--- config.mk ---
export PLATFORM = asap7
export DESIGN_NAME = alu_result_monitor
export DESIGN_NICKNAME = d
export VERILOG_FILES = /design/src/rtl/alu_result_monitor.sv
export SDC_FILE = /design/constraint.sdc
export NUM_CORES = 1
export LEC_CHECK = 0
export BUFFER_PORTS_ARGS = -buffer_cell BUFx2_ASAP7_75t_R
export CELL_PAD_IN_SITES_DETAIL_PLACEMENT = 1
export CELL_PAD_IN_SITES_GLOBAL_PLACEMENT = 1
export CORE_ASPECT_RATIO = 2
export CORE_MARGIN = 1.2
export CORE_UTILIZATION = 44
export CORNER = BC
export CTS_CLUSTER_DIAMETER = 15
export CTS_CLUSTER_SIZE = 25
export DETAILED_ROUTE_END_ITERATION = 8
export PLACE_DENSITY = 0.84
export REMOVE_ABC_BUFFERS = 1
export SKIP_CTS_REPAIR_TIMING = 1
export SLEW_MARGIN = 20
export SYNTH_ARGS = -nofsm -noshare
export SYNTH_HDL_FRONTEND = slang
export SYNTH_SLANG_ARGS = --single-unit
--- constraint.sdc ---
# times in ps, capacitances in fF
create_clock -name clk -period 240 [get_ports clk]
set_input_delay 24 -clock clk [delete_from_list [all_inputs] [get_ports clk]]
set_output_delay 24 -clock clk [all_outputs]
set_load 1 [all_outputs]
--- src/rtl/alu_result_monitor.sv ---
`default_nettype none
// ============================================================================
// Module      : alu_result_monitor
// Description : Two-stage checker that compares the result of an ALU under
//               test against a golden-model result. Every compared
//               transaction is counted; mismatches are counted and their
//               full record is queued in a small FIFO for a consumer to drain.
//               Records that arrive while the FIFO is full and nothing is
//               popped are dropped, and the drop is reported through a
//               sticky overflow flag.
// Revision    : 1.0 - initial release
// ----------------------------------------------------------------------------
// Parameters
//   n      : operand/result width
//   DEPTH  : error-record FIFO depth (power of two, >= 2)
//   CNT_W  : width of the check and error counters
// Ports
//   clk, rst_n            : clock; asynchronous active-low reset
//   in_valid              : transaction sample strobe
//   op, R2, R3            : opcode and operands of the transaction
//   R0                    : result produced by the ALU under test
//   ResultVerify          : expected result from the golden model
//   clear                 : synchronous flush (pipeline, counters, FIFO, flag)
//   err_valid / err_ready : record handshake (FIFO non-empty / consumer accept)
//   err_op .. err_exp     : head record fields, zero while err_valid=0
//   check_cnt, error_cnt  : saturating transaction / mismatch counters
//   overflow              : sticky, a mismatch record was dropped
// ============================================================================
module alu_result_monitor #(
  parameter int n     = 32,
  parameter int DEPTH = 4,
  parameter int CNT_W = 16
) (
  input  logic             clk,
  input  logic             rst_n,
  input  logic             in_valid,
  input  logic [2:0]       op,
  input  logic [n-1:0]     R2,
  input  logic [n-1:0]     R3,
  input  logic [n-1:0]     R0,
  input  logic [n-1:0]     ResultVerify,
  input  logic             clear,
  output logic             err_valid,
  input  logic             err_ready,
  output logic [2:0]       err_op,
  output logic [n-1:0]     err_R2,
  output logic [n-1:0]     err_R3,
  output logic [n-1:0]     err_R0,
  output logic [n-1:0]     err_exp,
  output logic [CNT_W-1:0] check_cnt,
  output logic [CNT_W-1:0] error_cnt,
  output logic             overflow
);

  // Pointers carry one extra bit so full and empty are distinguishable
  // without a separate occupancy register.
  localparam int                c_PTR_W    = $clog2(DEPTH);
  localparam int                c_REC_W    = 3 + 4 * n;
  localparam logic [c_PTR_W:0]  c_FULL_OCC = (c_PTR_W + 1)'(DEPTH);
  localparam logic [c_PTR_W:0]  c_PTR_ONE  = (c_PTR_W + 1)'(1);
  localparam logic [CNT_W-1:0]  c_CNT_MAX  = {CNT_W{1'b1}};
  localparam logic [CNT_W-1:0]  c_CNT_ONE  = CNT_W'(1);

  // --------------------------------------------------------------------------
  // Stage 1: registered copy of the sampled transaction
  // --------------------------------------------------------------------------
  logic             r_s1Valid;
  logic [2:0]       r_s1Op;
  logic [n-1:0]     r_s1R2;
  logic [n-1:0]     r_s1R3;
  logic [n-1:0]     r_s1R0;
  logic [n-1:0]     r_s1Exp;

  // --------------------------------------------------------------------------
  // Error-record FIFO and status
  // --------------------------------------------------------------------------
  logic [c_REC_W-1:0] r_fifoMem [DEPTH];
  logic [c_PTR_W:0]   r_wrPtr;
  logic [c_PTR_W:0]   r_rdPtr;
  logic [CNT_W-1:0]   r_checkCnt;
  logic [CNT_W-1:0]   r_errorCnt;
  logic               r_overflow;

  logic               w_mismatch;
  logic [c_PTR_W:0]   w_occupancy;
  logic               w_empty;
  logic               w_full;
  logic               w_pop;
  logic               w_push;
  logic               w_drop;
  logic [c_REC_W-1:0] w_headRec;

  // Full-width comparison; the opcode never masks result bits.
  assign w_mismatch  = r_s1Valid && (r_s1R0 != r_s1Exp);

  assign w_occupancy = r_wrPtr - r_rdPtr;
  assign w_empty     = (r_wrPtr == r_rdPtr);
  assign w_full      = (w_occupancy == c_FULL_OCC);

  // A pop on a full FIFO frees the slot the incoming record needs, so a
  // simultaneous push is accepted rather than dropped.
  assign w_pop       = !w_empty && err_ready;
  assign w_push      = w_mismatch && (!w_full || w_pop);
  assign w_drop      = w_mismatch && w_full && !w_pop;

  assign w_headRec   = r_fifoMem[r_rdPtr[c_PTR_W-1:0]];

  // Stage-1 payload carries no reset: it is only observed through r_s1Valid.
  always_ff @(posedge clk) begin
    if (in_valid && !clear) begin
      r_s1Op  <= op;
      r_s1R2  <= R2;
      r_s1R3  <= R3;
      r_s1R0  <= R0;
      r_s1Exp <= ResultVerify;
    end
  end

  // Record storage; stale entries are harmless because only the pointers
  // decide what is visible.
  always_ff @(posedge clk) begin
    if (w_push && !clear) begin
      r_fifoMem[r_wrPtr[c_PTR_W-1:0]] <= {r_s1Op, r_s1R2, r_s1R3, r_s1R0, r_s1Exp};
    end
  end

  // Control state: stage valid, pointers, counters and overflow flag.
  always_ff @(posedge clk or negedge rst_n) begin
    if (!rst_n) begin
      r_s1Valid  <= 1'b0;
      r_wrPtr    <= '0;
      r_rdPtr    <= '0;
      r_checkCnt <= '0;
      r_errorCnt <= '0;
      r_overflow <= 1'b0;
    end else if (clear) begin
      // Flush wins over any same-cycle sample, push or pop.
      r_s1Valid  <= 1'b0;
      r_wrPtr    <= '0;
      r_rdPtr    <= '0;
      r_checkCnt <= '0;
      r_errorCnt <= '0;
      r_overflow <= 1'b0;
    end else begin
      r_s1Valid <= in_valid;

      if (w_pop) begin
        r_rdPtr <= r_rdPtr + c_PTR_ONE;
      end
      if (w_push) begin
        r_wrPtr <= r_wrPtr + c_PTR_ONE;
      end
      if (w_drop) begin
        r_overflow <= 1'b1;
      end

      // Both counters hold at all-ones instead of wrapping.
      if (r_s1Valid && (r_checkCnt != c_CNT_MAX)) begin
        r_checkCnt <= r_checkCnt + c_CNT_ONE;
      end
      if (w_mismatch && (r_errorCnt != c_CNT_MAX)) begin
        r_errorCnt <= r_errorCnt + c_CNT_ONE;
      end
    end
  end

  // --------------------------------------------------------------------------
  // Outputs: head record is gated so fields read zero when nothing is queued
  // (and therefore also immediately on reset).
  // --------------------------------------------------------------------------
  assign err_valid = !w_empty;
  assign {err_op, err_R2, err_R3, err_R0, err_exp} =
           err_valid ? w_headRec : {c_REC_W{1'b0}};
  assign check_cnt = r_checkCnt;
  assign error_cnt = r_errorCnt;
  assign overflow  = r_overflow;

endmodule
`default_nettype wire

==> results.json, run 1 <==
{
  "die_h_um": 48.6,
  "cts_tree": "built",
  "cts_max_level": 1,
  "cts.sinks": 695,
  "combPwrFrac_pct": 30.4,
  "startpoint_type": "register",
  "start_util_pct": 44.4,
  "maxSlewHeadroom_pct": 52.2,
  "status": "complete, but fails checks",
  "fin_tns_setup_ps": -18793,
  "clk_pin_slew_ps": 16,
  "powerDensity_nw_per_um2": 24100,
  "core_area_um2": 1060,
  "grt_usage_pct": 10.6,
  "nNetsFinal": 4583,
  "crit_path_end_kind": "primary output",
  "p_sw_mw": 3.95,
  "place_congestion": 0.574,
  "drt-pass1-iter-count": 4,
  "overflow": 0,
  "worst_slack_ps": -57.7,
  "leakage_nw": 399,
  "grt_pass1_vias": 30800,
  "syn_avg_cell_area_um2": 0.132,
  "holdWs_ps": 3.60,
  "synth.area.top_cells": "DFFHQNx1 41%, AOI21x1 9.9%, NAND2x1 7.6%, OA211x2 6.7%, OA21x2 5.8%",
  "ant_nets": 0,
  "place_area_um2": 512,
  "grt_max_degree": 92,
  "required_ps": 216,
  "ys_seq_area_share_pct": 43.9,
  "antenna_cells": 0,
  "worstSkewPairLatency_ps": 75,
  "synthCells": 3548,
  "cts.path.max_buffers": 3,
  "critPathMaxFanout": 52,
  "layout_common_cells": "778 x BUFx2, 655 x DFFHQNx1, 397 x AOI21x1",
  "num_rows": 170,
  "yosysTopAreaCell": "DFFHQNx1",
  "hold_viol": 0,
  "swShare_pct": 28.6,
  "fin_cells": 4792,
  "skew_ps": 11.6,
  "synth.distinct_cells": 31,
  "rsz0062_at_grt": "yes",
  "totalWireLength_mm": 13.1,
  "drt_iter0_drc": 665,
  "io_pins": 301,
  "post-place-cells": 4193,
  "syn_area_um2": 470,
  "grt_pass1_wl_mm": 16.9,
  "via_per_inst": 7.44,
  "fmax_ghz": 3.36,
  "dp_slack_ps": -24.6,
  "ir_worst_vdd_mv": 8.34,
  "num_vias": 35700,
  "max_cap_violations": 0,
  "p_clk_share_pct": 23.5,
  "violations": "setup timing",
  "final_area_um2": 575,
  "pwr-share-seq_pct": 46.2,
  "finalPower_mw": 13.8,
  "drive_above_1_share_pct": 44.7,
  "area_growth_pct": 22.5,
  "hp-class": "in -> reg",
  "tightest_slew_ps": 153,
  "crit_arrival_ps": 274,
  "die_w_um": 25.5,
  "drv_slew": 0,
  "fin_crit_sh_pct": 124,
  "ys.warnings.count": 1,
  "port_buffers": 300,
  "cts_buffers": 31,
  "internal_power_mw": 9.88,
  "fin_util_pct": 54.3,
  "drc": 0,
  "fillerInstances": 7157,
  "final_common_cell": "BUFx2",
  "ys_ff_latch": 695,
  "cts-root-buf": "BUFx16f",
  "detail_route.wl_per_cell_um": 2.74,
  "finalSetupViolations": 670,
  "crit_type": "reg -> out",
  "dieArea_um2": 1240,
  "yosysTopAreaCellShare_pct": 40.7,
  "dp_hpwl_mm": 8.19,
  "fin_crit_ps": 298
}
## worst paths after layout
| check | startpoint | endpoint | slack (ps) | cells past startpoint |
|---|---|---|---|---|
| worst max-delay path | r_rdPtr[1] | err_exp[12] | -58 | 6 |
| worst min-delay path | ResultVerify[20] | r_s1Exp[20] | 4 | 5 |
| worst max register to register | r_s1R0[4] | r_fifoMem[0][56] | -36 | 8 |
| worst min register to register | r_fifoMem[2][130] | r_fifoMem[2][130] | 36 | 1 |
| max in group asynchronous | rst_n | check_cnt[2] | 188 | 4 |
| min in group asynchronous | rst_n | error_cnt[3] | 10 | 4 |
## worst max-delay path, stage by stage (launching register included)
cell         delay [ps]
DFFASRHQNx1          50
BUFx6f               21
BUFx3                17
BUFx16f              18
OA211x2              38
OA21x2               20
BUFx2                15
## flip-flops by register name, indices dropped and copies added (netlist names), 3 cells and up
name       count
r_s1R0        32
r_s1Op         3
r_s1R3        32
r_wrPtr        3
r_s1R2        32
r_rdPtr        3
r_fifoMem    524
error_cnt     16
r_s1Exp       32
check_cnt     16
## cell type report
type                       count  area, µm²  share of cell area, %
clock buffer                  37       14.0                   2.44
clock inverter                 1      0.146                 0.0253
inverter                     308       13.5                   2.35
multi-input combinational   2199        224                   39.0
sequential                   695        206                   35.8
tap                          340       9.91                   1.72
tie                           40       1.75                  0.304
timing repair buffer        1172        106                   18.3
## kinds of logic (layout without fill, tap and decap cells)
| group | count (synthesis) | in the layout | share of synthesized area, % |
|---|---|---|---|
| AOI/OAI and AO/OA | 1090 | 1090 | 25.4 |
| and+or+nand+nor | 1033 | 1033 | 19.5 |
| DFF | 695 | 695 | 43.9 |
| buffers and inverters | 653 | 1518 | 8.58 |
| xor gates and xnor gates | 76 | 76 | 2.60 |
| other | 1 | 40 | 0.00931 |
## metal layers
metal / track usage [%] / vias up / wire, µm
M3: 24.3 / 1820 / 7260
M7: 0 / - / 3
M1: - / 13500 / -
M2: 23.2 / 20200 / 4520
M6: 0 / 2 / 0
M4: 1.73 / 183 / 1090
M5: 1.69 / 2 / 245
## cell usage after synthesis, drive strengths merged
cell / instances
OR3: 17
BUF: 345
AND2: 140
NOR3: 3
OA211: 270
XOR2: 34
OR5: 3
OR4: 19
NOR2: 142
AND4: 13
TIEHI: 1
AOI21: 397
OR2: 6
OAI21: 9
NAND2: 409
AOI211: 2
INV: 308
DFFHQN: 655
AND3: 279
DFFASRHQN: 40
XNOR2: 42
AO21: 142
AO31: 2
OA21: 268
NAND3: 2
## power by group through the flow
stage	clock, mW	sequential, mW	combinational [mW]
global route	3.37	6.43	4.39
CTS	3.27	6.37	3.69
finish	3.25	6.39	4.20
global placement	0	6.50	3.63
detailed placement	0	6.52	3.67
floorplan	0	6.62	3.10
(Power assumes the default switching activity.)
==> run 2: changes to the inputs <==
--- a/config.mk
+++ b/config.mk
@@ -6,17 +6,14 @@
 export NUM_CORES = 1
 export LEC_CHECK = 0
 export BUFFER_PORTS_ARGS = -buffer_cell BUFx2_ASAP7_75t_R
-export CELL_PAD_IN_SITES_DETAIL_PLACEMENT = 1
-export CELL_PAD_IN_SITES_GLOBAL_PLACEMENT = 1
 export CORE_ASPECT_RATIO = 2
 export CORE_MARGIN = 1.2
-export CORE_UTILIZATION = 44
+export CORE_UTILIZATION = 54
 export CORNER = BC
 export CTS_CLUSTER_DIAMETER = 15
 export CTS_CLUSTER_SIZE = 25
 export DETAILED_ROUTE_END_ITERATION = 8
-export PLACE_DENSITY = 0.84
-export REMOVE_ABC_BUFFERS = 1
+export PLACE_DENSITY = 0.83
 export SKIP_CTS_REPAIR_TIMING = 1
 export SLEW_MARGIN = 20
 export SYNTH_ARGS = -nofsm -noshare
==> run 2 against run 1 <==
  * The run still ends with setup timing unresolved
  * Global-route usage rose by 1.6 points
  * Final cell count rose by 1.7%
  * Count of clock-buffer cells in the layout did not move
  * Maximum frequency fell by 9.7%
  * First-iteration DRC count rose by 39%
  * Routed wire length rose by 4.2%
==> results.json, run 2 (same netlist as run 1, synthesis figures left out) <==
{
  "status": "complete, but fails checks",
  "violations": "setup timing",
  "dp_hpwl_mm": 7.96,
  "cts_tree": "built",
  "crit_path_end_kind": "primary output",
  "grt_max_degree": 89,
  "finalPower_mw": 13.5,
  "die_h_um": 44.1,
  "m3_length_mm": 7.57,
  "critPathMaxFanout": 26,
  "cts.path.max_buffers": 3,
  "antenna_cells": 0,
  "place_area_um2": 507,
  "grt_pass1_vias": 29200,
  "fin_crit_ps": 330,
  "clk_pin_slew_ps": 18,
  "num_vias": 37700,
  "dieArea_um2": 1030,
  "worstSkewPairLatency_ps": 86,
  "wl_m2_mm": 3.89,
  "required_ps": 216,
  "maxSlewHeadroom_pct": 52.6,
  "skew_ps": 12.4,
  "io_pins": 301,
  "rsz0062_at_grt": "yes",
  "max_cap_violations": 0,
  "nNetsFinal": 4700,
  "overflow": 0,
  "core_area_um2": 859,
  "cts-root-buf": "BUFx8",
  "ant_nets": 0,
  "grt_pass1_wl_mm": 16.1,
  "totalWireLength_mm": 13.7,
  "hp-class": "in -> reg",
  "cts_buffers": 31,
  "grt_usage_pct": 12.2,
  "area_growth_pct": 24.6,
  "crit_type": "reg -> out",
  "finalSetupViolations": 675,
  "drt_iter0_drc": 923,
  "detail_route.wl_per_cell_um": 2.80,
  "dr_wl_m4_mm": 1.58,
  "place_congestion": 0.586,
  "start_util_pct": 54.7,
  "layout_common_cells": "891 x BUFx2, 655 x DFFHQNx1, 397 x AOI21x1",
  "worst_slack_ps": -89.5,
  "final_common_cell": "BUFx2",
  "fmax_ghz": 3.03,
  "startpoint_type": "register",
  "die_w_um": 23.3,
  "cts.sinks": 695,
  "dp_slack_ps": -24.7,
  "via_per_inst": 7.72,
  "ir_worst_vdd_mv": 14.4,
  "final_area_um2": 585,
  "powerDensity_nw_per_um2": 23100,
  "drive_above_1_share_pct": 46.2,
  "leakage_nw": 413,
  "crit_arrival_ps": 306,
  "cts_max_level": 1,
  "largest_reg_flops": 524,
  "num_rows": 153,
  "drt-pass1-iter-count": 4,
  "drc": 0,
  "drv_slew": 0,
  "tightest_slew_ps": 152,
  "fin_util_pct": 68.2,
  "hold_viol": 0,
  "port_buffers": 300,
  "fin_crit_sh_pct": 137
}
## run 2: cell count changes in the layout (fill, tap and decap cells not counted), sizes merged
cell	before	now
BUF	1209	1326
## run 2: stage by stage
stage | cells | setup TNS (ps) | hold slack (ps)
after detailed placement | 4118 | -7546 | 36.2
after CTS | 4156 | -18305 | -54.5
after global routing | 4875 | -28906 | -1.05
final | 4875 | -27926 | 1.75
after floorplan | 3587 | -4547 | 7.10
after global placement | 4118 | -7270 | 35.9
## run 2: layer usage
metal | vias to the layer above | part of all wire (%) | track usage (%)
M7 | - | 0 | 0
M6 | 0 | 0.022 | 0
M5 | 2 | 4.5 | 2.27
M4 | 408 | 12 | 3.01
M3 | 3128 | 55 | 28.7
M2 | 20400 | 28 | 24.5
M1 | 13700 | - | -
## run 2: area by class of cell
| cell class | count | area, µm² |
|---|---|---|
| fillers | 3327 | 273 |
| multi-input cells | 2199 | 226 |
| flip-flops and latches | 695 | 206 |
| repair buffers | 1289 | 118 |
| inverters | 308 | 13.6 |
| clock buffers | 37 | 10.3 |
| well taps | 306 | 8.92 |
| tie cells | 40 | 1.75 |
| clock inverters | 1 | 0.146 |
## run 2: path summary, 6_finish.rpt
check | to | cells after the start | slack, ps | startpoint
min in group asynchronous | check_cnt[14] | 5 | 11 | rst_n
setup reg to reg | r_fifoMem[0][29] | 9 | -48 | r_s1Exp[1]
max in group asynchronous | error_cnt[6] | 5 | 186 | rst_n
setup / recovery | err_R2[22] | 8 | -90 | r_rdPtr[0]
hold / removal | r_s1R0[25] | 6 | 2 | R0[25]
hold reg to reg | r_fifoMem[2][120] | 1 | 36 | r_fifoMem[2][120]
## run 2: power by group
part,switching [mW],internal [mW]
combinational,1.80,2.60
sequential,0.779,5.62
clock,1.47,1.23
## run 2: worst max-delay path: stages (launching register included)
cell and delay, ps:
DFFASRHQNx1 46, BUFx3 18, BUFx12f 14, INVx8 7, BUFx6f 17, BUFx12f 15
OA211x2 44, OA21x2 19, BUFx2 15
